--- config.mk ---
export PLATFORM = asap7
export DESIGN_NAME = uart_rx
export DESIGN_NICKNAME = d
export VERILOG_FILES = /design/src/rtl/uart_pkg.sv /design/src/rtl/uart_rx_sync.sv /design/src/rtl/uart_rx.sv
export SDC_FILE = /design/constraint.sdc
export NUM_CORES = 1
export LEC_CHECK = 0
export ABC_CLOCK_PERIOD_IN_PS = 1140
export BUFFER_PORTS_ARGS = -buffer_cell BUFx4_ASAP7_75t_R
export CORE_ASPECT_RATIO = 1.5
export CORE_MARGIN = 1
export CORE_UTILIZATION = 40
export CORNER = WC
export DETAILED_ROUTE_END_ITERATION = 10
export PLACE_DENSITY = 0.62
export SYNTH_ARGS = -nofsm -noshare
export SYNTH_HDL_FRONTEND = slang
export SYNTH_SLANG_ARGS = --single-unit
--- constraint.sdc ---
# times in ps, capacitances in fF
create_clock -name clk -period 1140 [get_ports clk]
set_clock_uncertainty 5 [all_clocks]
set_input_delay 342 -clock clk [delete_from_list [all_inputs] [get_ports clk]]
set_output_delay 342 -clock clk [all_outputs]
set_load 0.5 [all_outputs]
--- src/rtl/uart_pkg.sv ---
// Shared UART definitions: baud timing helpers (also used by uart_tx),
// receiver state encoding and a 2-of-3 vote helper.
package uart_pkg;

    localparam int CNT_W = 11;

    typedef enum logic [2:0] {
        IDLE      = 3'd0,
        START     = 3'd1,
        DATA      = 3'd2,
        STOP      = 3'd3,
        WAIT_IDLE = 3'd4
    } rx_state_e;

    function automatic int bit_period(input int clk_freq, input int baud_rate);
        return clk_freq / baud_rate;
    endfunction

    function automatic int half_period(input int clk_freq, input int baud_rate);
        return bit_period(clk_freq, baud_rate) / 2;
    endfunction

    function automatic logic majority3(input logic a, input logic b, input logic c);
        return (a & b) | (a & c) | (b & c);
    endfunction

endpackage

--- src/rtl/uart_rx_sync.sv ---
// Two-flop synchroniser for an asynchronous input; RESET_VAL selects the
// value both flops take during reset (1 for an idle-high line).
module uart_rx_sync #(
    parameter logic RESET_VAL = 1'b1
) (
    input  logic clk,
    input  logic reset_n,
    input  logic async_i,
    output logic sync_o
);

    logic meta_q;
    logic sync_q;

    always_ff @(posedge clk or negedge reset_n) begin
        if (!reset_n) begin
            meta_q <= RESET_VAL;
            sync_q <= RESET_VAL;
        end else begin
            meta_q <= async_i;
            sync_q <= meta_q;
        end
    end

    assign sync_o = sync_q;

endmodule

--- src/rtl/uart_rx.sv ---
// 8N1 UART receiver with mid-bit sampling and registered strobes.
// Optional UART_RX_MAJORITY_EN: 2-of-3 vote around each sample centre.
module uart_rx
    import uart_pkg::*;
#(
    parameter int CLK_FREQ  = 12000000,
    parameter int BAUD_RATE = 9600
) (
    input  logic       clk,
    input  logic       reset_n,
    input  logic       rx,
    output logic [7:0] data,
    output logic       data_valid,
    output logic       framing_error,
    output logic       busy
);

    localparam int BIT_PERIOD  = bit_period(CLK_FREQ, BAUD_RATE);
    localparam int HALF_PERIOD = half_period(CLK_FREQ, BAUD_RATE);
`ifdef UART_RX_MAJORITY_EN
    localparam int SPACING = BIT_PERIOD / 16;
`else
    localparam int SPACING = 0;
`endif
    // Decisions happen SPACING after the centre; reloading the counter with
    // SPACING keeps later centres aligned to the true bit grid.
    localparam logic [CNT_W-1:0] START_DECIDE = CNT_W'(HALF_PERIOD - 1 + SPACING);
    localparam logic [CNT_W-1:0] BIT_DECIDE   = CNT_W'(BIT_PERIOD - 1 + SPACING);
    localparam logic [CNT_W-1:0] CNT_RELOAD   = CNT_W'(SPACING);

    logic             rx_s;
    rx_state_e        state_q;
    logic [CNT_W-1:0] baud_cnt_q;
    logic [3:0]       bit_idx_q;
    logic [7:0]       shift_q;
    logic [7:0]       data_q;
    logic             data_valid_q;
    logic             framing_error_q;
    logic [CNT_W-1:0] decide_cnt_d;
    logic             decide_d;
    logic             bit_val_d;

    uart_rx_sync #(
        .RESET_VAL (1'b1)
    ) u_sync (
        .clk     (clk),
        .reset_n (reset_n),
        .async_i (rx),
        .sync_o  (rx_s)
    );

`ifdef UART_RX_MAJORITY_EN
    logic [1:0] vote_q;

    always_ff @(posedge clk or negedge reset_n) begin
        if (!reset_n) begin
            vote_q <= 2'b11;
        end else begin
            if (baud_cnt_q == decide_cnt_d - CNT_W'(2 * SPACING)) begin
                vote_q[0] <= rx_s;
            end
            if (baud_cnt_q == decide_cnt_d - CNT_W'(SPACING)) begin
                vote_q[1] <= rx_s;
            end
        end
    end

    always_comb begin
        bit_val_d = majority3(vote_q[0], vote_q[1], rx_s);
    end
`else
    always_comb begin
        bit_val_d = rx_s;
    end
`endif

    always_comb begin
        decide_cnt_d = (state_q == START) ? START_DECIDE : BIT_DECIDE;
        decide_d     = (baud_cnt_q == decide_cnt_d);
    end

    always_ff @(posedge clk or negedge reset_n) begin
        if (!reset_n) begin
            state_q         <= IDLE;
            baud_cnt_q      <= '0;
            bit_idx_q       <= '0;
            shift_q         <= '0;
            data_q          <= '0;
            data_valid_q    <= 1'b0;
            framing_error_q <= 1'b0;
        end else begin
            data_valid_q    <= 1'b0;
            framing_error_q <= 1'b0;
            case (state_q)
                IDLE: begin
                    if (!rx_s) begin
                        state_q    <= START;
                        baud_cnt_q <= '0;
                    end
                end
                START: begin
                    if (decide_d) begin
                        if (!bit_val_d) begin
                            state_q    <= DATA;
                            baud_cnt_q <= CNT_RELOAD;
                            bit_idx_q  <= '0;
                        end else begin
                            state_q <= IDLE;
                        end
                    end else begin
                        baud_cnt_q <= baud_cnt_q + CNT_W'(1);
                    end
                end
                DATA: begin
                    if (decide_d) begin
                        shift_q    <= {bit_val_d, shift_q[7:1]};
                        baud_cnt_q <= CNT_RELOAD;
                        bit_idx_q  <= bit_idx_q + 4'd1;
                        if (bit_idx_q == 4'd7) begin
                            state_q <= STOP;
                        end
                    end else begin
                        baud_cnt_q <= baud_cnt_q + CNT_W'(1);
                    end
                end
                STOP: begin
                    if (decide_d) begin
                        baud_cnt_q <= '0;
                        if (bit_val_d) begin
                            data_q       <= shift_q;
                            data_valid_q <= 1'b1;
                            state_q      <= IDLE;
                        end else begin
                            framing_error_q <= 1'b1;
                            state_q         <= WAIT_IDLE;
                        end
                    end else begin
                        baud_cnt_q <= baud_cnt_q + CNT_W'(1);
                    end
                end
                WAIT_IDLE: begin
                    // A held-low line must not be mistaken for a new start bit.
                    if (rx_s) begin
                        state_q <= IDLE;
                    end
                end
                default: begin
                    state_q <= IDLE;
                end
            endcase
        end
    end

    assign data          = data_q;
    assign data_valid    = data_valid_q;
    assign framing_error = framing_error_q;
    assign busy          = (state_q != IDLE);

endmodule

--- asap7_excerpts/config.mk ---
# Excerpt of asap7/config.mk
# The design's config.mk overrides what is set with ?=.
export DONT_USE_CELLS          = *x1p*_ASAP7* *xp*_ASAP7*
export DONT_USE_CELLS          += SDF* ICG*
export PLACE_DENSITY ?= 0.60
export MIN_ROUTING_LAYER       ?= M2
export MIN_CLK_ROUTING_LAYER   ?= M4
export MAX_ROUTING_LAYER       ?= M7
--- asap7_excerpts/tech.lef ---
# Excerpt of asap7/lef/asap7_tech_1x_201209.lef
LAYER M1
  TYPE ROUTING ;
  DIRECTION VERTICAL ;
  PITCH 0.036 ;
  WIDTH 0.018 ;
END M1
LAYER M2
  TYPE ROUTING ;
  DIRECTION HORIZONTAL ;
  WIDTH 0.018 ;
  PITCH 0.045 0.036 ;
END M2
LAYER M3
  TYPE ROUTING ;
  DIRECTION VERTICAL ;
  PITCH 0.036 ;
  WIDTH 0.018 ;
END M3
LAYER M4
  TYPE ROUTING ;
  DIRECTION HORIZONTAL ;
  PITCH 0.048 ;
  WIDTH 0.024 ;
END M4
LAYER M5
  TYPE ROUTING ;
  DIRECTION VERTICAL ;
  PITCH 0.048 ;
  WIDTH 0.024 ;
END M5
LAYER M6
  TYPE ROUTING ;
  DIRECTION HORIZONTAL ;
  PITCH 0.064 ;
  WIDTH 0.032 ;
END M6
LAYER M7
  TYPE ROUTING ;
  DIRECTION VERTICAL ;
  PITCH 0.064 ;
  WIDTH 0.032 ;
  TYPE ROUTING ;
  DIRECTION VERTICAL ;
END M7
# Excerpt of asap7/lef/asap7sc7p5t_28_R_1x_220121a.lef
SITE asap7sc7p5t
  CLASS CORE ;
  SIZE 0.054 BY 0.270 ;
END asap7sc7p5t
--- asap7_excerpts/setRC.tcl ---
# Excerpt of asap7/setRC.tcl
# Resistance in kohm and capacitance in fF, per um of wire. Final timing uses extracted values instead.
set_layer_rc -layer M2 -resistance 4.62311E-02 -capacitance 1.84542E-01
set_layer_rc -layer M3 -resistance 3.63251E-02 -capacitance 1.53955E-01
set_layer_rc -layer M4 -resistance 2.03083E-02 -capacitance 1.89434E-01
set_layer_rc -layer M5 -resistance 1.93005E-02 -capacitance 1.71593E-01
set_layer_rc -layer M6 -resistance 1.18619E-02 -capacitance 1.76146E-01
set_layer_rc -layer M7 -resistance 1.25311E-02 -capacitance 1.47030E-01
set_wire_rc -signal -resistance 3.23151E-02 -capacitance 1.73323E-01
set_wire_rc -clock -resistance 5.13971E-02 -capacitance 1.44549E-01
--- asap7_excerpts/cells.lib ---
/* Excerpt of the cell library that the flow read, with its values unchanged. Cells: for some kinds
   of gate, the type with the most total area after synthesis of the first run. Some cells of the
   worst setup path after layout of the first run are included. Delay tables are given for some arcs
   of that path. The other tables are samples, cut to their first index points. All files have the
   units and conditions of the first. Other cells, attributes and tables are omitted. */
/* asap7/lib/NLDM/asap7sc7p5t_AO_RVT_SS_nldm_211120.lib.gz */
library (asap7sc7p5t_AO_RVT_SS_nldm_211120) {
  delay_model : table_lookup;
  capacitive_load_unit (1,ff);
  leakage_power_unit : "1pW";
  time_unit : "1ps";
  voltage_unit : "1V";
  input_threshold_pct_fall : 50;
  input_threshold_pct_rise : 50;
  nom_temperature : 100;
  nom_voltage : 0.63;
  output_threshold_pct_fall : 50;
  output_threshold_pct_rise : 50;
  slew_lower_threshold_pct_fall : 10;
  slew_lower_threshold_pct_rise : 10;
  slew_upper_threshold_pct_fall : 90;
  slew_upper_threshold_pct_rise : 90;
  operating_conditions (PVT_0P63V_100C) {
    process : 1;
    temperature : 100;
    voltage : 0.63;
  }
  power_lut_template (power_template_7x7_x1) {
    variable_1 : input_transition_time;
    variable_2 : total_output_net_capacitance;
  }
  cell (AOI21x1_ASAP7_75t_R) {
    area : 0.11664;
    leakage_power () {
      value : 1808.77;
    }
    pin (Y) {
      direction : output;
      function : "(!A1 * !B) + (!A2 * !B)";
      internal_power () {
        related_pin : "B";
        when : "(!A1 * !A2)";
        rise_power (power_template_7x7_x1) {
          index_1 ("5, 10");
          index_2 ("0.36, 0.72, 1.44");
          values ( \
            "0.200652, 0.203109, 0.205499", \
            "0.197194, 0.198497, 0.201879" \
          );
        }
      }
    }
    pin (A1) {
      direction : input;
      capacitance : 1.02945;
      rise_capacitance : 1.02081;
      fall_capacitance : 1.02945;
    }
    pin (A2) {
      direction : input;
      capacitance : 0.885352;
      rise_capacitance : 0.885352;
      fall_capacitance : 0.883103;
    }
    pin (B) {
      direction : input;
      capacitance : 1.06635;
      rise_capacitance : 1.06635;
      fall_capacitance : 1.06424;
    }
  }
}
/* asap7/lib/NLDM/asap7sc7p5t_INVBUF_RVT_SS_nldm_220122.lib.gz */
library (asap7sc7p5t_INVBUF_RVT_SS_nldm_211120) {
  lu_table_template (delay_template_7x7_x1) {
    variable_1 : input_net_transition;
    variable_2 : total_output_net_capacitance;
  }
  cell (BUFx4_ASAP7_75t_R) {
    area : 0.10206;
    pin (Y) {
      direction : output;
      function : "A";
      timing () {
        related_pin : "A";
        timing_sense : positive_unate;
        timing_type : combinational;
        cell_rise (delay_template_7x7_x1) {
          index_1 ("5, 10, 20, 40, 80, 160, 320");
          index_2 ("2.88, 5.76, 11.52, 23.04, 46.08, 92.16, 184.32");
          values ( \
            "33.5128, 39.4729, 49.7849, 68.8996, 106.243, 180.491, 328.688", \
            "35.2431, 41.2353, 51.5408, 70.6716, 108.036, 182.248, 330.449", \
            "38.878, 44.8562, 55.1494, 74.2905, 111.627, 185.888, 334.085", \
            "46.5593, 52.5005, 62.7893, 81.939, 119.336, 193.587, 341.807", \
            "59.8078, 65.8752, 76.1721, 95.2065, 132.663, 206.858, 355.043", \
            "78.3359, 84.8688, 95.4042, 114.652, 151.977, 226.092, 374.238", \
            "103.817, 111.04, 122.401, 141.885, 179.146, 253.25, 400.913" \
          );
        }
      }
    }
    pin (A) {
      direction : input;
      capacitance : 0.511385;
      rise_capacitance : 0.511385;
      fall_capacitance : 0.510635;
    }
  }
}
/* asap7/lib/NLDM/asap7sc7p5t_SEQ_RVT_SS_nldm_220123.lib */
library (asap7sc7p5t_SEQ_RVT_SS_nldm_220123) {
  lu_table_template (delay_template_7x7) {
    variable_1 : input_net_transition;
    variable_2 : total_output_net_capacitance;
  }
  power_lut_template (passive_power_template_7x1) {
    variable_1 : input_transition_time;
  }
  cell (DFFASRHQNx1_ASAP7_75t_R) {
    area : 0.37908;
    leakage_power () {
      value : 4004.39;
    }
    pin (QN) {
      direction : output;
      function : "IQN";
      timing () {
        related_pin : "CLK";
        timing_sense : non_unate;
        timing_type : rising_edge;
        cell_fall (delay_template_7x7) {
          index_1 ("5, 10, 20, 40, 80, 160, 320");
          index_2 ("0.72, 1.44, 2.88, 5.76, 11.52, 23.04, 46.08");
          values ( \
            "80.3453, 89.6984, 103.894, 124.444, 157.11, 215.258, 327.35", \
            "82.1774, 91.5516, 105.75, 126.286, 158.988, 217.08, 329.112", \
            "85.879, 95.2297, 109.433, 129.978, 162.66, 220.817, 332.963", \
            "92.7843, 102.134, 116.347, 136.878, 169.595, 227.733, 339.94", \
            "103.8, 113.186, 127.4, 147.952, 180.674, 238.76, 350.848", \
            "119.48, 128.851, 143.06, 163.615, 196.357, 254.443, 366.515", \
            "141.763, 151.05, 165.217, 185.76, 218.484, 276.574, 388.898" \
          );
        }
      }
    }
    pin (CLK) {
      direction : input;
      capacitance : 0.433982;
      rise_capacitance : 0.433982;
      fall_capacitance : 0.433396;
      internal_power () {
        when : "(!D * !RESETN * !SETN * !QN)";
        rise_power (passive_power_template_7x1) {
          index_1 ("5, 10");
          values ( \
            "0.212268, 0.210696" \
          );
        }
      }
    }
    pin (D) {
      direction : input;
      capacitance : 0.527811;
      rise_capacitance : 0.527811;
      fall_capacitance : 0.521693;
    }
    pin (RESETN) {
      direction : input;
      capacitance : 0.704025;
      rise_capacitance : 0.704025;
      fall_capacitance : 0.701066;
    }
    pin (SETN) {
      direction : input;
      capacitance : 1.02641;
      rise_capacitance : 1.02641;
      fall_capacitance : 1.0259;
    }
    ff (IQN,IQNN) {
      clear : "!SETN";
      clocked_on : "CLK";
      next_state : "!D";
      preset : "!RESETN";
    }
  }
}
/* asap7/lib/NLDM/asap7sc7p5t_SIMPLE_RVT_SS_nldm_211120.lib.gz */
library (asap7sc7p5t_SIMPLE_RVT_SS_nldm_211120) {
  lu_table_template (delay_template_7x7_x1) {
    variable_1 : input_net_transition;
    variable_2 : total_output_net_capacitance;
  }
  cell (AND2x4_ASAP7_75t_R) {
    area : 0.1458;
    leakage_power () {
      value : 4516.92;
    }
    pin (Y) {
      direction : output;
      function : "(A * B)";
    }
    pin (A) {
      direction : input;
      capacitance : 0.952813;
      rise_capacitance : 0.952813;
      fall_capacitance : 0.933266;
    }
    pin (B) {
      direction : input;
      capacitance : 0.914873;
      rise_capacitance : 0.914334;
      fall_capacitance : 0.914873;
    }
  }
  cell (OR2x2_ASAP7_75t_R) {
    area : 0.08748;
    pin (Y) {
      direction : output;
      function : "(A) + (B)";
      timing () {
        related_pin : "B";
        timing_sense : positive_unate;
        timing_type : combinational;
        cell_rise (delay_template_7x7_x1) {
          index_1 ("5, 10, 20, 40, 80, 160, 320");
          index_2 ("1.44, 2.88, 5.76, 11.52, 23.04, 46.08, 92.16");
          values ( \
            "25.4373, 30.8052, 40.5336, 59.2504, 96.2516, 170.067, 317.613", \
            "27.3071, 32.6016, 42.3941, 61.0974, 98.2125, 171.942, 319.469", \
            "30.8943, 36.2329, 45.9611, 64.6709, 101.709, 175.532, 323.074", \
            "37.8395, 43.1584, 52.8576, 71.5199, 108.34, 182.197, 329.742", \
            "48.3695, 53.9155, 63.707, 82.4349, 119.247, 193.085, 340.648", \
            "63.1556, 69.0003, 79.1139, 97.7173, 134.68, 208.346, 355.525", \
            "83.7985, 90.4049, 100.819, 119.657, 156.836, 230.516, 378.034" \
          );
        }
      }
    }
    pin (A) {
      direction : input;
      capacitance : 0.473034;
      rise_capacitance : 0.464643;
      fall_capacitance : 0.473034;
    }
    pin (B) {
      direction : input;
      capacitance : 0.486821;
      rise_capacitance : 0.486821;
      fall_capacitance : 0.485815;
    }
  }
}
### Use of the excerpt's cells after synthesis of the first run

Instances and area:

| cell type | number | area (um^2) |
|---|---|---|
| DFFASRHQNx1 | 38 | 14.405 |
| AOI21x1 | 16 | 1.866 |
| AND2x4 | 9 | 1.312 |
| OR2x2 | 3 | 0.262 |
| other types (26) | 151 | 13.297 |
| all cells | 217 | 31.143 |

### Cell delays on the worst setup path of the routed design of the first run

Extracted parasitics: loads include the wires, and delays are computed at the effective capacitance, not at the whole load.

| start of the path | value |
|---|---|
| path kind | reg-to-output |
| clock arrival at the launching flip-flop | 81.3 ps |

Arc by arc:

| cell type | arc | edge in and out | wire delay to the input (ps) | input slew (ps) | fanout | load (fF) | arc delay (ps) | output arrival (ps) |
|---|---|---|---|---|---|---|---|---|
| DFFASRHQNx1 | CLK to QN | rise to fall | 0.0 | 57.0 | 7 | 4.93 | 135.3 | 216.6 |
| NAND2x1 | A to Y | fall to rise | 0.7 | 83.4 | 11 | 7.85 | 89.9 | 307.3 |
| OR2x2 | B to Y | rise to rise | 0.8 | 133.1 | 1 | 0.62 | 54.9 | 363.0 |
| BUFx4 | A to Y | rise to rise | 0.1 | 16.9 | 1 | 0.62 | 33.0 | 396.1 |

| at the end point | value |
|---|---|
| data arrival time | 396.2 ps |
| required time | 793.0 ps |
| setup slack | 396.8 ps |

==> results by group, run 1 <==
Status
  – Outcome: finished clean

CTS
  – CTS tree: built
  – H-tree depth: 2
  – Clk Latency, worst-skew pair: ~83 ps
  – Clock edge transition at the registers on the reported setup and hold paths: approximately 60 ps
  – Inserted Clock Buffers: 5
  – Post-cts repair resize count: 0
  – CTS Root Cell: BUFx2
  – Bufs on Longest Clock Path: 2
  – Cts hold-fix bufs: 0
  – Post-CTS Setup Bufs: 0
  – CTS Sinks: 38

Routing
  – Routed wire length: 541 um
  – Total number of vias: 2045
  – Detailed-router iteration count before antenna repair: 3
  – WL/cell: 1.58 um
  – Post-route ant nets: 0
  – Starting DRT DRC Count: 54
  – Vias/cell: around 6.0
  – Drt drc: 0

Floorplan
  – Initial Util: 41.5%
  – Die height: 12.8 um
  – # IOs: 14
  – Die area: 118 sq um
  – Cell Rows: 39
  – Chip width: 9.20 um
  – Core area: between 70 and 80 sq um

Logic synthesis
  – Area share of fa/ha/maj cells after synthesis: 0%
  – Largest area contributor in the netlist: DFFASRHQNx1
  – Syn_area_per_cell: ~0.14 sq um
  – Synth top area cells: DFFASRHQNx1, AOI21x1, AND2x4
  – Complex-gate fraction of the synthesized area: 19.6%
  – Main flop type after synthesis: DFFASRHQNx1
  – Netlist cell types: 30
  – Synthesized area: 31.1 sq um
  – Syn. warnings: 1
  – Simple-gate share of the synthesized area: 26.4%
  – Seq/Total Area, Yosys: 46.3%
  – XOR/XNOR Fraction of Synth Area: 0%
  – Ys async rst share: 100%
  – Synth cell count leaders: DFFASRHQNx1, INVx1, AOI21x1
  – #FFs+latches synth: 38
  – Post-synthesis instance total: 217
  – Largest family of logic cells by synthesized area: simple AND/OR/NAND/NOR gates
  – Synth top area share: 46.3%
  – Count leader, synth: DFFASRHQNx1

Pwr
  – Leakage Power: 424 nW
  – Sw Ratio: 35.7%
  – Total net switching power: 0.0128 mW
  – Share of power burned in registers: 50.3%
  – Clock share of power: between 40% and 50%
  – Maximum vdd drop: 0.380 mV
  – P_int: 0.0226 mW
  – Combinational share of power: 5.7%
  – PwrDens: 996 nW/um^2

STA
  – Slew Limit Fails: 0
  – Final hold vios: 0
  – Setup TNS Final: 0 ps
  – Least-Margin Pin Slew: 156 ps
  – FMAX: 1350 MHz
  – Tmin final: 743 ps
  – Slew HR: roughly 50%
  – Final Setup Violations: 0
  – Final worst path period share: 65.2%
  – Final WS setup: 397 ps
  – RSZ-0062 raised after global routing: false

Worst hold path
  – HP Class: reg2reg
  – HP Start: u_sync.meta_q

Global route
  – Gr ovfl total: 0
  – Largest net degree at the start of global routing: 39
  – First-pass GRT wire length: 922 um
  – GR Util All Layers: 6.08%
  – Number of global-route vias before repair: 1933

Place
  – Placement Setup Slack: around 500 ps
  – # port buffers: 13
  – Routability Congestion: a little over 0.5
  – Cells after DPL: 334
  – Post-DP HPWL: 398 um

Setup path
  – Critical path class: reg2out
  – Crit path arrival time: 396 ps
  – CP startpoint: state_q[0]
  – RR Startpoint: state_q[2]
  – Worst path required time: 793 ps
  – Critical path endpoint category: output port
  – Startpoint type of the worst setup path: register
  – Max FO, Critical Path: 11

Cells and area
  – Final core utilization: between 40% and 50%
  – Number of fill cells: 425
  – Share of cells above drive strength 1: 25.0%
  – Layout area overhead: 15.3%
  – Fin cells: 342
  – Antenna Diode Count: 0
  – Net count, final: 266

Flow run
  – Max cap viols: 0
## routing by layer
metal  GRT usage, %  routed length, um
M2             12.5                199
M3             13.4                304
M5             2.03                 15
M7                0                  0
M6                0                  0
M4             1.47                 22
## final timing paths
check / to / slack, ps / depth (start not counted)
worst max-delay path: busy / 397 / 3
worst min-delay path: u_sync.sync_o / 61 / 1
worst max register to register: shift_q[7] / 567 / 6
worst min register to register: u_sync.sync_o / 61 / 1
max in group asynchronous: u_sync.meta_q / 775 / 1
min in group asynchronous: bit_idx_q[0] / 269 / 1
## through the flow
stage	cell area (sq um)	total power, mW	hold WS, ps
2_1_floorplan	32.8	0.0199	62.2
3_3_place_gp	35.3	0.0207	63.2
3_5_place_dp	35.3	0.0207	63.2
4_1_cts	35.9	0.0362	61.5
5_1_grt	35.9	0.0371	62.8
6_report	35.9	0.0358	60.9
## cell type report
cell class	instances	area, sq um	share of cell area, %
multi-input combinational	138	14.3	39.8
sequential	38	14.4	40.1
clock inverter	3	0.248	0.690
tie	38	1.66	4.63
tap	78	2.27	6.33
inverter	29	1.33	3.69
timing repair buffer	13	1.33	3.69
clock buffer	5	0.365	1.02
## critical path: stages (launching register included)
cell and delay [ps]:
DFFASRHQNx1 135, NAND2x1 90, OR2x2 55, BUFx4 33
## power groups by stage
stage / Sequential (mW) / Clock [mW] / Combinational, mW
after floorplan: 0.0185 / 0 / 0.00139
after global placement: 0.0186 / 0 / 0.00203
after detailed placement: 0.0186 / 0 / 0.00204
after CTS: 0.0180 / 0.0162 / 0.00204
after global routing: 0.0180 / 0.0169 / 0.00223
final: 0.0180 / 0.0157 / 0.00205
## cell families (layout without fill, tap and decap cells)
logic type,Yosys count,count (layout)
simple gates,81,81
compound gates,57,57
buf+inv,40,50
flops,38,38
other cells,1,38
## state kept, by name, summed over array words and instances (netlist names)
signal and cells:
data 8, baud_cnt_q 11, bit_idx_q 4, u_sync.meta_q 1
state_q 3, framing_error 1, u_sync.sync_o 1, data_valid 1
shift_q 8
## cell usage in the layout (no fill, tap or decap), drive strengths merged, types with 7 or more instances in the layout
master,count
TIEHI,38
AO21,16
NOR2,13
OA21,11
AND4,7
BUF,18
AND2,22
OAI21,8
DFFASRHQN,38
AOI21,16
INV,32
AND3,11
No activity file was read; power rests on OpenSTA's default activity.
==> run 2: changes to the inputs <==
ABC_AREA = 1   (was not set)
ABC_CLOCK_PERIOD_IN_PS = 670   (was 1140)
PLACE_DENSITY = 0.64   (was 0.62)
clock period = 670 ps   (was 1140 ps; I/O delays follow)
==> results by group, run 2 <==
Worst hold path
  – Min-Delay Endpoint: u_sync.sync_o
  – Min-Delay Path Depth: 1
  – HP Start: u_sync.meta_q
  – HP Class: reg2reg

STA
  – FMAX: 1630 MHz
  – Setup TNS Final: 0 ps
  – Least-Margin Pin Slew: between 150 and 200 ps
  – RSZ-0062 raised after global routing: false
  – Slew Limit Fails: 0
  – Final WS setup: 56.9 ps
  – Final Setup Violations: 0
  – Final worst path period share: ~92%
  – Final hold vios: 0
  – Tmin final: 613 ps
  – Hold Worst Slack: roughly 63 ps
  – Slew HR: 50.3%

Setup path
  – Crit path arrival time: ~410 ps
  – CP max stage delay: between 150 and 200 ps
  – Crit path max-delay family: flip-flops
  – Reg-to-reg slack, setup: 144 ps
  – Crit-path cells: NAND2x1 > NOR2x1 > INVx2 > BUFx4
  – Worst path required time: between 400 and 500 ps
  – RR Startpoint: state_q[2]
  – Buf+Inv Stages, Crit Path: 2
  – Startpoint type of the worst setup path: register
  – Reg2reg end: bit_idx_q[3]
  – Crit-path slowest cell: DFFASRHQNx1
  – Critical path class: reg2out
  – Reg2Reg Depth: 6
  – Critical path endpoint category: output port
  – Max FO, Critical Path: 9

Logic synthesis
  – Complex-gate fraction of the synthesized area: 19.3%
  – Synth cell count leaders: DFFASRHQNx1, INVx1, NOR2x1
  – Synth top area share: 44.1%
  – Ys async rst share: 100%
  – Synthesized area: 32.7 sq um
  – Largest area contributor in the netlist: DFFASRHQNx1
  – Area share of fa/ha/maj cells after synthesis: 0%
  – Synth top area cells: DFFASRHQNx1, NOR2x1, NAND2x1
  – XOR/XNOR Fraction of Synth Area: 3.44%
  – Post-synthesis instance total: 231
  – #FFs+latches synth: 38
  – Main flop type after synthesis: DFFASRHQNx1
  – Seq/Total Area, Yosys: roughly 44%
  – Largest family of logic cells by synthesized area: simple AND/OR/NAND/NOR gates
  – Syn. warnings: 1
  – Simple-gate share of the synthesized area: 24.7%
  – Count leader, synth: DFFASRHQNx1
  – Netlist cell types: 28
  – Syn_area_per_cell: 0.141 sq um

Floorplan
  – Initial Util: 41.2%
  – Die area: around 120 sq um
  – Chip width: 9.38 um
  – Core area: 79.3 sq um
  – Die height: between 10 and 15 um
  – # IOs: 14
  – Cell Rows: 40

Cells and area
  – Most frequent cells in the layout: DFFASRHQNx1, TIEHIx1, INVx1
  – Net count, final: between 200 and 300
  – Area of the multi-input gates: roughly 16 sq um
  – Antenna Diode Count: 0
  – Number of fill cells: 434
  – Register area: between 10 and 15 sq um
  – Share of cells above drive strength 1: between 20% and 30%
  – Layout area overhead: 15.6%
  – Max reg flops: 11
  – Largest Register: baud_cnt_q

Pwr
  – Maximum vdd drop: 0.851 mV
  – PwrDens: 1700 nW/um^2
  – Tot Pwr: 0.0640 mW
  – Leakage Power: around 420 nW

CTS
  – CTS Sinks: 38
  – H-tree depth: 2
  – Clock edge transition at the registers on the reported setup and hold paths: 33 ps
  – CTS tree: built
  – Bufs on Longest Clock Path: 2
  – Post-CTS Setup Bufs: 0
  – Cts hold-fix bufs: 0
  – CTS Root Cell: BUFx4
  – Inserted Clock Buffers: 5
  – Clk Latency, worst-skew pair: 80 ps
  – Post-cts repair resize count: 0

Routing
  – Total number of vias: 1954
  – Post-route ant nets: 0
  – WL/cell: 1.45 um
  – Routed wire length: approximately 520 um
  – Detailed-router iteration count before antenna repair: 4
  – Drt drc: 0
  – Vias/cell: 5.43
  – Starting DRT DRC Count: 25

Place
  – Routability Congestion: 0.520
  – Placement Setup Slack: 147 ps
  – Post-DP HPWL: 402 um
  – # port buffers: 13

Global route
  – Largest net degree at the start of global routing: 39
  – Gr ovfl total: 0
  – First-pass GRT wire length: 893 um
  – Number of global-route vias before repair: 1923
  – GR Util All Layers: 5.83%

Status
  – Outcome: finished clean

Flow run
  – Max cap viols: 0
==> run 2: cell count changes after synthesis, moves of 6 or more <==
cell     before  now
INVx1        25   35
OAI22x1       0    8
AND3x1       11    2
AOI21x1      16    9
AND2x4        9    0
OR4x1         6    0
NOR2x1       11   34
AND2x2       13    5
NAND2x1       6   20
==> run 2: cell families after synthesis <==
| kind of cell | Yosys count |
|---|---|
| other cells | 1 |
| compound gates | 57 |
| xor+xnor | 7 |
| buf+inv | 48 |
| flops | 38 |
| simple gates | 80 |
==> run 2: metal layers <==
layer / wire length, um / GRT usage [%] / vias to the layer above
M1: - / - / 785
M2: 176 / 10.1 / 1121
M6: 0 / 0 / 0
M7: 0 / 0 / -
M5: 12 / 1.97 / 0
M4: 17 / 1.71 / 14
M3: 316 / 14.2 / 34
==> run 2: report_power, final <==
| part | leakage (nW) | internal, mW | total, mW | switching [mW] |
|---|---|---|---|---|
| registers | 73.5 | 0.0304 | 0.0308 | 0.000299 |
| clock network | 11.2 | 0.0133 | 0.0300 | 0.0167 |
| logic | 334 | 0.000435 | 0.00328 | 0.00251 |
| total | 419 | 0.0441 | 0.0640 | 0.0195 |
==> run 2: how the worst max path moves through the flow <==
stage                     startpoint           end  slack [ps]  cells past startpoint
final                     state_q[2]          busy          57                      4
after global routing      state_q[2]          busy          39                      4
after CTS                 state_q[2]          busy          55                      4
after detailed placement  state_q[2]  bit_idx_q[3]         147                      6
after global placement    state_q[2]  bit_idx_q[3]         152                      6
after floorplan           state_q[1]       data[3]         241                      9
==> run 2: area by class of cell <==
type,count,area share (%)
multi-input combinational,144,41.1
clock buffer,7,1.74
tap,80,6.18
sequential,38,38.1
inverter,39,4.75
timing repair buffer,13,3.51
tie,38,4.40
clock inverter,1,0.193
==> run 2: metrics by stage <==
stage               area (sq um)  std cells  util [%]
floorplan                   34.3        268         -
global placement            37.0        352      46.7
detailed placement          37.0        352      46.7
CTS                         37.8        360      47.6
global route                37.8        360      47.6
finish                      37.8        360      47.6
==> run 2: worst register-to-register path: stages (launching register included) <==
cell and delay (ps):
DFFASRHQNx1 155, NAND2x2 54, NOR2x2 28, OAI21x1 50, AND4x2 107, INVx1 61
OAI22x1 32
==> run 3: changes to the inputs <==
REMOVE_ABC_BUFFERS = 1   (was not set)
==> results by group, run 3 (same netlist as run 2, synthesis figures left out) <==
Cells and area
  – Layout area overhead: 16.4%
  – Max reg flops: 11
  – Largest Register: baud_cnt_q
  – Number of fill cells: 430
  – Most frequent cells in the layout: DFFASRHQNx1, TIEHIx1, INVx1
  – Net count, final: 282
  – Fin cells: 360
  – Share of cells above drive strength 1: 20.7%
  – Antenna Diode Count: 0
  – Final instance area: 38.0 sq um
  – Final core utilization: 47.9%

STA
  – Slew Limit Fails: 0
  – Least-Margin Pin Slew: between 150 and 200 ps
  – Final Setup Violations: 0
  – Final worst path period share: between 90% and 100%
  – Slew HR: between 50% and 60%
  – Final hold vios: 0
  – Setup TNS Final: 0 ps
  – Hold Worst Slack: about 64 ps
  – FMAX: 1630 MHz
  – Final WS setup: about 56 ps
  – Tmin final: approximately 610 ps
  – RSZ-0062 raised after global routing: false

Setup path
  – Reg-to-reg slack, setup: between 100 and 150 ps
  – Critical path endpoint category: output port
  – Crit path max-delay family: flip-flops
  – Critical path class: reg2out
  – Crit-path slowest cell: DFFASRHQNx1
  – Worst path required time: ~460 ps
  – Crit-path cells: NAND2x1 > NOR2x1 > INVx2 > BUFx4
  – CP startpoint: state_q[2]
  – CP max stage delay: 156 ps
  – RR Startpoint: state_q[2]
  – Max FO, Critical Path: 9
  – Crit path arrival time: 408 ps
  – Startpoint type of the worst setup path: register
  – Reg2reg end: bit_idx_q[1]
  – Reg2Reg Depth: 6
  – Buf+Inv Stages, Crit Path: 2

Global route
  – Number of global-route vias before repair: 1924
  – Gr ovfl total: 0
  – First-pass GRT wire length: approximately 840 um
  – GR Util All Layers: roughly 5.5%
  – Largest net degree at the start of global routing: 39

Floorplan
  – Core area: around 79 sq um
  – # IOs: 14
  – Die area: around 120 sq um
  – Chip width: about 9.4 um
  – Initial Util: 41.2%
  – Cell Rows: 40
  – Die height: ~13 um

Place
  – Cells after DPL: 352
  – Post-DP HPWL: 384 um
  – # port buffers: 13
  – Placed inst area: approximately 37 sq um
  – Routability Congestion: 0.514
  – Placement Setup Slack: roughly 140 ps

Worst hold path
  – HP Class: reg2reg
  – HP Start: u_sync.meta_q
  – Min-Delay Path Depth: 1
  – Min-Delay Endpoint: u_sync.sync_o

CTS
  – Inserted Clock Buffers: 5
  – Post-cts repair resize count: 0
  – H-tree depth: 2
  – Cts hold-fix bufs: 0
  – Clock edge transition at the registers on the reported setup and hold paths: 35 ps
  – CTS tree: built
  – CTS Root Cell: BUFx4
  – Post-CTS Setup Bufs: 0
  – Clk Latency, worst-skew pair: between 80 and 90 ps
  – Bufs on Longest Clock Path: 2
  – CTS Sinks: 38

Routing
  – Total number of vias: roughly 1900
  – Post-route ant nets: 0
  – Detailed-router iteration count before antenna repair: 2
  – Routed wire length on M4: 23 um
  – Vias/cell: 5.38
  – Routed wire length: 499 um
  – Routed wire length on M3: 290 um
  – WL M2: around 170 um
  – Drt drc: 0
  – Starting DRT DRC Count: 12
  – WL/cell: between 1 and 1.5 um

Pwr
  – Clock share of power: 52.9%
  – Leakage Power: about 430 nW
  – Maximum vdd drop: about 0.87 mV
  – Combinational share of power: 4.5%
  – Total net switching power: 0.0200 mW
  – PwrDens: 1890 nW/um^2
  – Share of power burned in registers: 42.6%
  – P_int: 0.0516 mW
  – Sw Ratio: 27.8%
  – Tot Pwr: 0.0720 mW

Flow run
  – Max cap viols: 0

Status
  – Outcome: finished clean
==> run 3: cell count changes in the layout (fill, tap and decap cells not counted) <==
cell / previous run / this run
BUFx2: 2 / 0
BUFx10: 0 / 2
==> run 3: power groups by stage <==
stage,clock [mW],sequential [mW],combinational [mW]
after floorplan,0,0.0316,0.00187
after global placement,0,0.0316,0.00323
after detailed placement,0,0.0316,0.00324
after CTS,0.0392,0.0307,0.00323
after global routing,0.0409,0.0307,0.00350
final,0.0381,0.0307,0.00325
==> run 3: worst reg2reg max path, stage delays in order (launching register included) <==
cell	delay (ps)
DFFASRHQNx1	156
NAND2x2	56
NOR2x2	28
OAI21x1	51
AND4x2	108
INVx1	64
OAI22x1	32
==> run 3: per-layer routing <==
metal	up-vias	part of all wire (%)	GRT usage [%]
M1	785	-	-
M2	1091	35	9.90
M3	48	58	12.9
M4	12	4.6	1.51
M5	0	2.2	2.04
M6	0	0	0
M7	-	0	0
==> run 3: worst max-delay path by stage <==
stage,to,slack (ps),depth (start not counted)
4_1_cts,busy,53,4
2_1_floorplan,bit_idx_q[1],177,6
6_report,busy,56,4
5_1_grt,busy,35,4
3_3_place_gp,bit_idx_q[1],152,6
3_5_place_dp,bit_idx_q[1],143,6
==> run 3: area by class of cell <==
| class | instances | area, sq um | share of cell area (%) |
|---|---|---|---|
| Tie cell | 38 | 1.66 | 4.37 |
| Timing Repair Buffer | 13 | 1.33 | 3.49 |
| Multi-Input combinational cell | 144 | 15.5 | 40.8 |
| Clock inverter | 1 | 0.0729 | 0.192 |
| Tap cell | 80 | 2.33 | 6.13 |
| Sequential cell | 38 | 14.4 | 37.9 |
| Clock buffer | 7 | 0.919 | 2.42 |
| Inverter | 39 | 1.79 | 4.72 |
